==> config.mk <==
export PLATFORM = ihp-sg13g2
export DESIGN_NAME = nn_cfg_loader
export DESIGN_NICKNAME = d
export VERILOG_FILES = /design/src/rtl/nn_cfg_loader_pkg.sv /design/src/rtl/nn_cfg_hdr_check.sv /design/src/rtl/nn_cfg_loader.sv
export SDC_FILE = /design/constraint.sdc
export NUM_CORES = 1
export LEC_CHECK = 0
export BUFFER_PORTS_ARGS = -buffer_cell sg13g2_buf_2
export CORE_MARGIN = 24
export CORE_UTILIZATION = 51
export CTS_CLUSTER_SIZE = 5
export DETAILED_ROUTE_END_ITERATION = 8
export GPL_ROUTABILITY_DRIVEN = 0
export PLACE_DENSITY = 0.78
export SYNTH_ARGS = -nofsm -noshare
export SYNTH_HDL_FRONTEND = slang
export SYNTH_SLANG_ARGS = --single-unit
export TNS_END_PERCENT = 1
==> constraint.sdc <==
create_clock -name clk -period 1.2 [get_ports clk]
set_input_delay 0.12 -clock clk [delete_from_list [all_inputs] [get_ports clk]]
set_output_delay 0.12 -clock clk [all_outputs]
set_load 0.05 [all_outputs]
==> src/rtl/nn_cfg_loader_pkg.sv <==
// Shared definitions for the configuration loader: FSM states, opcodes,
// header field offsets and default sizes of the MNIST layer configuration.
package nn_cfg_loader_pkg;

  typedef enum logic [2:0] {
    S_IDLE       = 3'd0,
    S_HDR_LAYER  = 3'd1,
    S_HDR_NEURON = 3'd2,
    S_HDR_CNT_H  = 3'd3,
    S_HDR_CNT_L  = 3'd4,
    S_DATA_H     = 3'd5,
    S_DATA_L     = 3'd6,
    S_CHK        = 3'd7
  } cfg_state_t;

  localparam logic [7:0] OPC_WEIGHT = 8'hA5;
  localparam logic [7:0] OPC_BIAS   = 8'h5B;

  // Byte offsets of the header fields within a frame.
  localparam int FLD_OPCODE = 0;
  localparam int FLD_LAYER  = 1;
  localparam int FLD_NEURON = 2;
  localparam int FLD_CNT_H  = 3;
  localparam int FLD_CNT_L  = 4;
  localparam int HDR_BYTES  = 5;

  // Four layers; the widest layer consumes one 28x28 input image per neuron.
  localparam int NUM_LAYERS_DEF = 4;
  localparam int MAX_WORDS_DEF  = 28 * 28;

endpackage

==> src/rtl/nn_cfg_hdr_check.sv <==
// Combinational header legality check: rejects a frame whose layer or word
// count cannot be loaded for the given record type.
module nn_cfg_hdr_check
  import nn_cfg_loader_pkg::*;
#(
  parameter int NUM_LAYERS = NUM_LAYERS_DEF,
  parameter int MAX_WORDS  = MAX_WORDS_DEF
) (
  input  logic        is_bias,
  input  logic [7:0]  layer,
  input  logic [15:0] count,
  output logic        reject
);

  always_comb begin
    reject = 1'b0;
    if (layer == 8'd0 || 32'(layer) > NUM_LAYERS) reject = 1'b1;
    if (count == 16'd0) reject = 1'b1;
    // A bias record carries exactly one word; a weight record at most one array.
    if (is_bias && count != 16'd1) reject = 1'b1;
    if (!is_bias && 32'(count) > MAX_WORDS) reject = 1'b1;
  end

endmodule

==> src/rtl/nn_cfg_loader.sv <==
// Byte-serial frame decoder driving the shared weight/bias config buses.
// Optional trailing checksum byte per frame when CFG_CHECKSUM_EN is defined.
module nn_cfg_loader
  import nn_cfg_loader_pkg::*;
#(
  parameter int         DATA_WIDTH = 16,
  parameter int         NUM_LAYERS = NUM_LAYERS_DEF,
  parameter int         MAX_WORDS  = MAX_WORDS_DEF,
  parameter logic [7:0] OP_WEIGHT  = OPC_WEIGHT,
  parameter logic [7:0] OP_BIAS    = OPC_BIAS
) (
  input  logic                  clk,
  input  logic                  wb_rst_n,
  input  logic [7:0]            in_byte,
  input  logic                  in_valid,
  output logic                  in_ready,
  output logic [DATA_WIDTH-1:0] weightValue,
  output logic                  weightValid,
  output logic [DATA_WIDTH-1:0] biasValue,
  output logic                  biasValid,
  output logic [DATA_WIDTH-1:0] config_layer_num,
  output logic [DATA_WIDTH-1:0] config_neuron_num,
  output logic                  busy,
  output logic                  frame_done,
  output logic                  frame_err
);

  // Handshake: a byte transfers on any cycle with in_valid && in_ready; the
  // loader never backpressures, so in_ready is permanently high.
  cfg_state_t  state;
  logic        is_bias;
  logic [7:0]  layer_q;
  logic [7:0]  cnt_hi;
  logic [7:0]  data_hi;
  logic [15:0] word_cnt;
  logic [15:0] count_in;
  logic [15:0] word_in;
  logic        reject;
  logic        accept;

  assign in_ready = 1'b1;
  assign accept   = in_valid && in_ready;
  assign busy     = (state != S_IDLE);
  assign count_in = {cnt_hi, in_byte};
  assign word_in  = {data_hi, in_byte};

  nn_cfg_hdr_check #(
    .NUM_LAYERS (NUM_LAYERS),
    .MAX_WORDS  (MAX_WORDS)
  ) u_hdr_check (
    .is_bias (is_bias),
    .layer   (layer_q),
    .count   (count_in),
    .reject  (reject)
  );

`ifdef CFG_CHECKSUM_EN
  logic [7:0] chk_acc;

  // Running XOR restarts on every byte seen in IDLE (the opcode position).
  always_ff @(posedge clk or negedge wb_rst_n) begin
    if (!wb_rst_n) begin
      chk_acc <= 8'd0;
    end else if (accept) begin
      chk_acc <= (state == S_IDLE) ? in_byte : (chk_acc ^ in_byte);
    end
  end
`endif

  always_ff @(posedge clk or negedge wb_rst_n) begin
    if (!wb_rst_n) begin
      state             <= S_IDLE;
      is_bias           <= 1'b0;
      layer_q           <= 8'd0;
      cnt_hi            <= 8'd0;
      data_hi           <= 8'd0;
      word_cnt          <= 16'd0;
      weightValue       <= '0;
      weightValid       <= 1'b0;
      biasValue         <= '0;
      biasValid         <= 1'b0;
      config_layer_num  <= '0;
      config_neuron_num <= '0;
      frame_done        <= 1'b0;
      frame_err         <= 1'b0;
    end else begin
      weightValid <= 1'b0;
      biasValid   <= 1'b0;
      frame_done  <= 1'b0;
      frame_err   <= 1'b0;
      if (accept) begin
        unique case (state)
          S_IDLE: begin
            if (in_byte == OP_WEIGHT || in_byte == OP_BIAS) begin
              is_bias <= (in_byte == OP_BIAS);
              state   <= S_HDR_LAYER;
            end else begin
              frame_err <= 1'b1;
            end
          end
          S_HDR_LAYER: begin
            layer_q <= in_byte;
            state   <= S_HDR_NEURON;
          end
          S_HDR_NEURON: begin
            config_layer_num  <= DATA_WIDTH'(layer_q);
            config_neuron_num <= DATA_WIDTH'(in_byte);
            state             <= S_HDR_CNT_H;
          end
          S_HDR_CNT_H: begin
            cnt_hi <= in_byte;
            state  <= S_HDR_CNT_L;
          end
          S_HDR_CNT_L: begin
            if (reject) begin
              frame_err <= 1'b1;
              state     <= S_IDLE;
            end else begin
              word_cnt <= count_in;
              state    <= S_DATA_H;
            end
          end
          S_DATA_H: begin
            data_hi <= in_byte;
            state   <= S_DATA_L;
          end
          S_DATA_L: begin
            if (is_bias) begin
              biasValue <= DATA_WIDTH'(word_in);
              biasValid <= 1'b1;
            end else begin
              weightValue <= DATA_WIDTH'(word_in);
              weightValid <= 1'b1;
            end
            if (word_cnt == 16'd1) begin
`ifdef CFG_CHECKSUM_EN
              state <= S_CHK;
`else
              frame_done <= 1'b1;
              state      <= S_IDLE;
`endif
            end else begin
              word_cnt <= word_cnt - 16'd1;
              state    <= S_DATA_H;
            end
          end
`ifdef CFG_CHECKSUM_EN
          S_CHK: begin
            // Words were already delivered; a bad checksum is only flagged.
            if (in_byte == chk_acc) frame_done <= 1'b1;
            else                    frame_err  <= 1'b1;
            state <= S_IDLE;
          end
`endif
          default: state <= S_IDLE;
        endcase
      end
    end
  end

endmodule

==> impl_metrics.json, run 1 <==
{
  "syn_inst": 391,
  "wl_per_cell_um": 28.7,
  "grt_pass1_vias": 3829,
  "critical_path.most_common_cell": "buf_1",
  "multiInputGateArea_um2": 3090,
  "final_util": 0.669,
  "p_leak_uw": 0.391,
  "hpwl_mm": 13.6,
  "ff2ff_path_depth": 8,
  "cts_sinks": 96,
  "crit_cells": 8,
  "synth.top_cell.area_share": 0.573,
  "crit_path_start_kind": "register",
  "grt_pass1_wl_mm": 26.9,
  "relSlewSlack": 0.908,
  "violations": "max-fanout violations, negative setup slack",
  "cts_buffers": 17,
  "die_h_um": 175,
  "powerDensity_nw_per_um2": 1210,
  "pre_cts_slack_ns": -0.200,
  "ys_warn_count": 1,
  "grt_remaining_overflow": 0,
  "holdCritPathClass": "primary input to asynchronous set/reset pin",
  "clk_latency_ns": 0.34,
  "cts_tree": "done",
  "seq_area_um2": 4710,
  "fin_ws_ns": -0.199,
  "cap_violations": 0,
  "cts_root_buf": "buf_4",
  "drv_fanout": 1,
  "synth.avg_cell_area_um2": 21.0,
  "cp_top_family": "simple AND/OR/NAND/NOR gates",
  "dpl.cell_count": 570,
  "rsz0062_at_grt": "true",
  "wl_mm": 17.3,
  "n_tap_cell": 0,
  "finClkSkew_ns": 0.00597,
  "slowest_delay_ns": 0.21,
  "status": "finished with violations",
  "drt-initial-drc-count": 203,
  "viasPerCell": 6.26,
  "vias": 3772,
  "hold_violations": 0,
  "path_clk_slew_ns": 0.04,
  "post-route-period-util": 1.17,
  "coreArea_um2": 15300,
  "rows": 32,
  "die-area_um2": 30600,
  "drive_gt1_frac": 0.244,
  "critical_path_required_ns": 1.40,
  "nFillCells": 700,
  "finalHoldWorstSlack_ns": 0.0464,
  "crit_chain": "or4_1 > nor4_2 > nand3_1 > nand4_1 > buf_1 > nand2_2 > buf_1 > a22oi_1",
  "setup_violations": 17,
  "initial_core_util": 0.536,
  "grtUsageTotal": 0.0773,
  "tightest_slew_ns": 0.231,
  "cts_buffer_depth": 2,
  "path_max_fanout": 6,
  "slowest_stage": "or4_1",
  "synth_area_leaders": "dfrbpq_1 57%, mux2_1 16%, o21ai_1 2.7%",
  "max_freq_mhz": 715,
  "critPathKind": "register to register",
  "ioPinCount": 81,
  "synth-main-ff-cell": "dfrbpq_1",
  "htreeDepth": 4,
  "post-route-drc-count": 0,
  "r2r_end": "word_cnt[13]$_DFFE_PN0P_",
  "end_kind": "register",
  "grt_max_degree": 17,
  "peakVddDrop_mv": 14.6,
  "portBuffers": 63,
  "final_area_um2": 10200,
  "fin_nets": 602,
  "seq_area_frac_synth": 0.573,
  "cp.arrival_ns": 1.60,
  "dieWidth_um": 175,
  "layout.cells.non_filler": 603,
  "crit_buf_inv": 2,
  "syn_area_um2": 8210,
  "synth_largest_area_cell": "dfrbpq_1",
  "drv_slew": 0,
  "ys_ff_latch": 96,
  "drtPass1Iterations": 6,
  "ys_types": 36,
  "antenna_cells": 0,
  "antenna_found_initial": 0,
  "timing.rr.start": "word_cnt[3]$_DFFE_PN0P_",
  "rrSetupSlack_ns": -0.20,
  "ant_nets": 0,
  "dpl_cell_area_um2": 9670,
  "period_minus_slack_ns": 1.40,
  "syn_to_final_growth_pct": 24.8
}
[timing repair]
item | 4_1_cts | 5_1_grt
endpoints found under the setup margin | 19 | 54
hold buffers | 0 | 0
resized for setup | 5 | 14
pin swaps | 11 | 12
setup buffers | 1 | 1
[cell usage after synthesis, types with 2 or more instances]
cell type  instances
dfrbpq_1          96
mux2_1            71
o21ai_1           24
buf_1             23
nor2_1            23
a21oi_1           16
nand2_1           16
nor3_1            15
nand3_1           13
a221oi_1          10
inv_1             10
nor3_2            10
buf_4              8
buf_2              7
a22oi_1            5
a21o_1             4
nand2b_1           4
nand4_1            4
and2_1             3
nor4_1             3
nor4_2             3
or3_1              3
and3_1             2
and4_1             2
buf_8              2
nand3b_1           2
nor2b_1            2
or4_1              2
[registers in the layout, indices dropped and copies added (netlist names), 3 cells and up]
name and cells:
biasValue 16, weightValue 16, word_cnt 16, cnt_hi 8, config_layer_num 8, config_neuron_num 8
data_hi 8, layer_q 8, state 3
[power breakdown]
group | total [µW] | switching (µW) | internal (µW)
clock | 1940 | 805 | 1140
combinational | 3950 | 2350 | 1610
sequential | 6550 | 482 | 6060
total | 12400 | 3630 | 8810
[per-stage QoR]
| step | power, µW | setup TNS [ns] |
|---|---|---|
| 2_1_floorplan | 9000 | -0.423 |
| 3_3_place_gp | 10300 | -1.67 |
| 3_5_place_dp | 10400 | -2.27 |
| 4_1_cts | 12400 | -2.51 |
| 5_1_grt | 13000 | -5.00 |
| 6_report | 12400 | -2.78 |
[worst max-delay path by stage]
stage	startpoint	end	slack, ns
global route	word_cnt[3]$_DFFE_PN0P_	word_cnt[4]$_DFFE_PN0P_	-0.33
CTS	cnt_hi[3]$_DFFE_PN0P_	word_cnt[8]$_DFFE_PN0P_	-0.21
finish	word_cnt[3]$_DFFE_PN0P_	word_cnt[13]$_DFFE_PN0P_	-0.20
detailed placement	cnt_hi[5]$_DFFE_PN0P_	word_cnt[8]$_DFFE_PN0P_	-0.20
global placement	cnt_hi[5]$_DFFE_PN0P_	word_cnt[10]$_DFFE_PN0P_	-0.14
floorplan	layer_q[6]$_DFFE_PN0P_	word_cnt[0]$_DFFE_PN0P_	-0.04
[cells by family after synthesis]
logic type,Yosys count,share of synthesized area
AOI/OAI and AO/OA,59,0.0747
xor gates and xnor gates,2,0.00354
buffers and inverters,51,0.0555
DFF,96,0.573
muxes,71,0.157
other,2,0.00177
and+or+nand+nor,110,0.135
[layout make-up]
cell class / instances / area share
inverters: 11 / 0.00602
flip-flops and latches: 96 / 0.460
multi-input cells: 242 / 0.301
clock buffers: 31 / 0.0482
repair buffers: 206 / 0.173
tie cells: 17 / 0.0120
[placed cells by master (no fill, tap or decap), types with 10 or more instances in the layout]
cell	netlist	routed
a21oi_1	16	14
a221oi_1	10	10
buf_1	23	120
buf_2	7	86
buf_4	8	13
buf_8	2	18
dfrbpq_1	96	91
inv_1	10	10
mux2_1	71	71
nand2_1	16	16
nand3_1	13	13
nor2_1	23	22
nor3_1	15	13
nor3_2	10	12
o21ai_1	24	24
tielo	1	16
[per-layer routing]
| layer | GRT usage | vias to the layer above | wire, µm |
|---|---|---|---|
| Metal1 | - | 1876 | - |
| Metal2 | 0.187 | 1775 | 8370 |
| Metal3 | 0.127 | 119 | 8150 |
| Metal4 | 0.00130 | 2 | 771 |
| Metal5 | 0 | - | 13 |
No activity file was read; power rests on OpenSTA's default activity.
==> run 2: changes to the inputs <==
- CORE_ASPECT_RATIO: unset -> 0.5
==> impl_metrics.json, run 2 (synthesis results as in run 1) <==
{
  "cts_buffer_depth": 2,
  "final_area_um2": 10600,
  "p_switching_uw": 3840,
  "p_sw_frac": 0.281,
  "post-route-drc-count": 0,
  "ioPinCount": 81,
  "biggestRegsByFlops": "biasValue (16), weightValue (16), word_cnt (16)",
  "crit_path_start_kind": "register",
  "cts_sinks": 96,
  "combPwrFrac": 0.289,
  "cts_buffers": 17,
  "grt_pass1_wl_mm": 26.9,
  "finalHoldWorstSlack_ns": 0.0649,
  "wl_per_cell_um": 30.0,
  "clk_latency_ns": 0.30,
  "rows": 23,
  "htreeDepth": 4,
  "ant_nets": 0,
  "period_minus_slack_ns": 1.37,
  "rsz0062_at_grt": "true",
  "drtPass1Iterations": 4,
  "hold_violations": 0,
  "dieWidth_um": 227,
  "coreArea_um2": 15600,
  "portBuffers": 63,
  "initial_core_util": 0.528,
  "power.internal_uw": 9810,
  "critical_path_required_ns": 1.36,
  "die_h_um": 138,
  "end_kind": "register",
  "grt_remaining_overflow": 0,
  "die-area_um2": 31300,
  "cts_hold_buf": 0,
  "p_leak_uw": 0.401,
  "powerDensity_nw_per_um2": 1290,
  "p_seq_frac": 0.482,
  "grtUsageTotal": 0.0749,
  "hpwl_mm": 13.1,
  "tightest_slew_ns": 0.241,
  "drv_slew": 0,
  "post-route-period-util": 1.14,
  "fin_ws_ns": -0.173,
  "wl_mm": 17.8,
  "cts_root_buf": "buf_8",
  "grt_max_degree": 17,
  "max_freq_mhz": 728,
  "path_max_fanout": 4,
  "antenna_found_initial": 0,
  "n_tap_cell": 0,
  "antenna_cells": 0,
  "cap_violations": 0,
  "cp.arrival_ns": 1.53,
  "relSlewSlack": 0.904,
  "violations": "max-fanout violations, negative setup slack",
  "drt-initial-drc-count": 263,
  "finClkSkew_ns": 0.0183,
  "pwr-share-clk": 0.229,
  "fin_nets": 593,
  "holdCritPathClass": "primary input to asynchronous set/reset pin",
  "syn_to_final_growth_pct": 28.9,
  "peakVddDrop_mv": 11.8,
  "final_common_cell": "buf_1",
  "path_clk_slew_ns": 0.03,
  "rrSetupSlack_ns": -0.17,
  "vias": 3659,
  "cts_tree": "done",
  "drive_gt1_frac": 0.251,
  "timing.setup.tns_ns": -2.27,
  "critPathKind": "register to register",
  "status": "finished with violations",
  "dpl_cell_area_um2": 9650,
  "grt_pass1_vias": 3771,
  "drv_fanout": 1,
  "mostFrequentLayoutCells": "106 x buf_1, 93 x dfrbpq_1, 91 x buf_2",
  "setup_violations": 19,
  "viasPerCell": 6.16
}
-- run 2: changes by cell type in the layout (fill, tap and decap cells not counted), moves of 2 or more --
| cell | change |
|---|---|
| dfrbpq_2 | -2 |
| buf_8 | -11 |
| buf_2 | +5 |
| buf_4 | -5 |
| buf_1 | -14 |
| buf_16 | +16 |
| dfrbpq_1 | +2 |
-- run 2: power by group through the flow --
stage          clock network (µW)  logic (µW)  registers, µW
2_1_floorplan                   0        1540           7470
3_3_place_gp                    0        3770           6550
3_5_place_dp                    0        3850           6580
4_1_cts                      3150        3930           6570
5_1_grt                      3270        4230           6680
6_report                     3130        3940           6580
-- run 2: per-stage QoR --
| step | worst slack [ns] | total power [µW] | util | instances |
|---|---|---|---|---|
| finish | -0.173 | 13600 | 0.680 | 594 |
| global route | -0.267 | 14200 | 0.680 | 594 |
| CTS | -0.155 | 13600 | 0.677 | 593 |
| detailed placement | -0.140 | 10400 | 0.620 | 561 |
| global placement | -0.112 | 10300 | 0.620 | 561 |
| floorplan | -0.0360 | 9000 | - | 406 |
-- run 2: layout make-up --
type                    count  area (µm²)
inverters                  11        61.7
flip-flops and latches     96        4710
tie cells                  17         123
clock buffers              31         851
fillers                   673        4980
repair buffers            197        1750
multi-input cells         242        3090
-- run 2: metal layers --
layer	vias up	wire [µm]	track usage
Metal1	1837	-	-
Metal2	1717	9660	0.191
Metal3	105	7540	0.116
Metal4	0	635	0.000973
Metal5	-	0	0
-- run 2: worst max-delay path, cell delays in order (launching register included) --
cell      delay, ns
dfrbpq_1       0.20
nor4_2         0.16
nand4_1        0.14
nor3_2         0.18
and4_2         0.28
buf_2          0.11
o21ai_1        0.07
a21oi_1        0.10
-- run 2: what timing repair did --
action                                  in CTS  in global routing
endpoints found under the setup margin      20                 34
resized for setup                            7                  8
setup buffers                                1                  1
pin swaps                                    5                  8
-- run 2: worst paths after layout --
kind	depth (start not counted)	from	endpoint
setup / recovery	7	cnt_hi[5]$_DFFE_PN0P_	word_cnt[4]$_DFFE_PN0P_
setup reg to reg	7	cnt_hi[5]$_DFFE_PN0P_	word_cnt[4]$_DFFE_PN0P_
hold reg to reg	2	config_neuron_num[0]$_DFFE_PN0P_	config_neuron_num[0]$_DFFE_PN0P_
hold / removal	1	wb_rst_n	biasValue[5]$_DFFE_PN0P_
max in group asynchronous	3	wb_rst_n	weightValue[15]$_DFFE_PN0P_
min in group clk	3	in_valid	is_bias$_DFFE_PN0P_
==> run 3: changes to the inputs <==
- BUFFER_PORTS_ARGS: -buffer_cell sg13g2_buf_2 -> unset
- CORE_UTILIZATION: 51 -> 55
- DONT_BUFFER_PORTS: unset -> 1
- PLACE_DENSITY: 0.78 -> 0.77
==> impl_metrics.json, run 3 (synthesis results as in run 1) <==
{
  "drtPass1Iterations": 4,
  "wl_mm": 18.2,
  "ant_nets": 0,
  "cp-endpoint": "word_cnt[15]$_DFFE_PN0P_",
  "cts_buffers": 17,
  "antenna_found_initial": 0,
  "cp.arrival_ns": 1.60,
  "portBuffers": 0,
  "r2r_end": "word_cnt[15]$_DFFE_PN0P_",
  "p_leak_uw": 0.373,
  "final_common_cell": "dfrbpq_1",
  "rrSetupSlack_ns": -0.24,
  "hpwl_mm": 12.5,
  "violations": "max-fanout violations, negative setup slack",
  "n_tap_cell": 0,
  "grt_pass1_vias": 3505,
  "grtUsageTotal": 0.0797,
  "tightest_slew_ns": 0.893,
  "grt_pass1_wl_mm": 26.5,
  "path_clk_slew_ns": 0.03,
  "drive_gt1_frac": 0.128,
  "timing.setup.tns_ns": -2.86,
  "end_kind": "register",
  "dieWidth_um": 221,
  "rows": 22,
  "holdCritPathClass": "primary input to register",
  "setup_violations": 18,
  "biggestRegsByFlops": "biasValue (16), weightValue (16), word_cnt (16)",
  "max_freq_mhz": 694,
  "wl_per_cell_um": 36.4,
  "cts_tree": "done",
  "critPathKind": "register to register",
  "mostFrequentLayoutCells": "93 x dfrbpq_1, 86 x buf_1, 71 x mux2_1",
  "critical_path_required_ns": 1.36,
  "die_h_um": 134,
  "crit_chain": "nor3_1 > nand2_1 > buf_1 > nor2_1 > nand3_1 > o21ai_1 > a221oi_1",
  "nFillCells": 567,
  "finClkSkew_ns": 0.00419,
  "hold_violations": 0,
  "ioPinCount": 81,
  "cts_root_buf": "buf_8",
  "relSlewSlack": 0.644,
  "grt_remaining_overflow": 0,
  "crit_path_start_kind": "register",
  "die-area_um2": 29700,
  "syn_to_final_growth_pct": 19.6,
  "powerDensity_nw_per_um2": 1340,
  "period_minus_slack_ns": 1.44,
  "clk_latency_ns": 0.29,
  "vias": 3592,
  "drv_fanout": 4,
  "rsz0062_at_grt": "true",
  "slowest_delay_ns": 0.27,
  "post-route-period-util": 1.20,
  "fin_ws_ns": -0.241,
  "cts_sinks": 96,
  "grt_max_degree": 97,
  "drv_slew": 0,
  "status": "finished with violations",
  "viasPerCell": 7.18,
  "timing.rr.start": "word_cnt[0]$_DFFE_PN0P_",
  "coreArea_um2": 14400,
  "path_max_fanout": 5,
  "drt-initial-drc-count": 304,
  "cap_violations": 0,
  "final_util": 0.683,
  "cts_buffer_depth": 2,
  "startpoint": "word_cnt[0]$_DFFE_PN0P_",
  "slowest_stage": "nor3_1",
  "fin_nets": 499,
  "initial_core_util": 0.571,
  "post-route-drc-count": 0,
  "peakVddDrop_mv": 10.1,
  "antenna_cells": 0,
  "ff2ff_path_depth": 7,
  "htreeDepth": 4
}
-- run 3: changes by cell type in the layout (fill, tap and decap cells not counted), moves of 5 or more --
| cell | before | now |
|---|---|---|
| buf_1 | 106 | 86 |
| buf_2 | 91 | 10 |
| buf_8 | 7 | 2 |
| dlygate4sd3_1 | 0 | 11 |
-- run 3: worst min-delay path by stage --
stage,start,end,slack (ns),depth (start not counted)
2_1_floorplan,wb_rst_n,biasValid$_DFF_PN0_,0.22,0
3_3_place_gp,in_valid,state[0]$_DFFE_PN0P_,0.25,2
3_5_place_dp,in_byte[7],config_neuron_num[7]$_DFFE_PN0P_,0.26,1
4_1_cts,wb_rst_n,weightValue[15]$_DFFE_PN0P_,-0.06,0
5_1_grt,in_byte[2],word_cnt[2]$_DFFE_PN0P_,0.008,2
6_report,in_byte[2],word_cnt[2]$_DFFE_PN0P_,0.01,2
-- run 3: layout make-up --
type / count / area [µm²] / share of cell area
timing repair buffer: 103 / 978 / 0.0996
clock buffer: 31 / 851 / 0.0867
multi-input combinational: 242 / 3090 / 0.315
sequential: 96 / 4710 / 0.480
inverter: 11 / 67.1 / 0.00684
tie: 17 / 123 / 0.0126
-- run 3: per-stage QoR --
step / power (µW) / setup WS [ns] / hold slack, ns / area, µm² / instances
2_1_floorplan: 9000 / -0.0360 / 0.217 / 8340 / 406
6_report: 13200 / -0.241 / 0.0107 / 9820 / 500
4_1_cts: 13100 / -0.188 / -0.0577 / 9700 / 497
5_1_grt: 13700 / -0.293 / 0.00772 / 9820 / 500
3_3_place_gp: 9720 / -0.157 / 0.254 / 8650 / 456
3_5_place_dp: 9920 / -0.243 / 0.259 / 8650 / 456
-- run 3: what timing repair did --
action | 4_1_cts | 5_1_grt
setup buffers | 1 | 0
endpoints found under the hold margin | 102 | 25
hold buffers | 9 | 3
endpoints found under the setup margin | 20 | 41
pin swaps | 10 | 4
gates resized for setup | 6 | 8
-- run 3: routing by layer --
metal   GRT usage  wire length (µm)  vias to the layer above
Metal5          0                57                        -
Metal4    0.00152              1140                        6
Metal3      0.124              8030                      217
Metal2      0.203              8970                     1713
Metal1          -                 -                     1656
-- run 3: worst max-delay path, delay by kind of cell (launching register included) --
kind                   cells  cell delay [ns]
AOI/OAI and AO/OA          2             0.18
buffers and inverters      1             0.12
and+or+nand+nor            4             0.80
DFF                        1             0.20
-- run 3: power by group --
group,switching (µW),internal (µW)
Clock,988,2120
Combinational,1270,1230
Sequential,1520,6070
Total,3770,9430
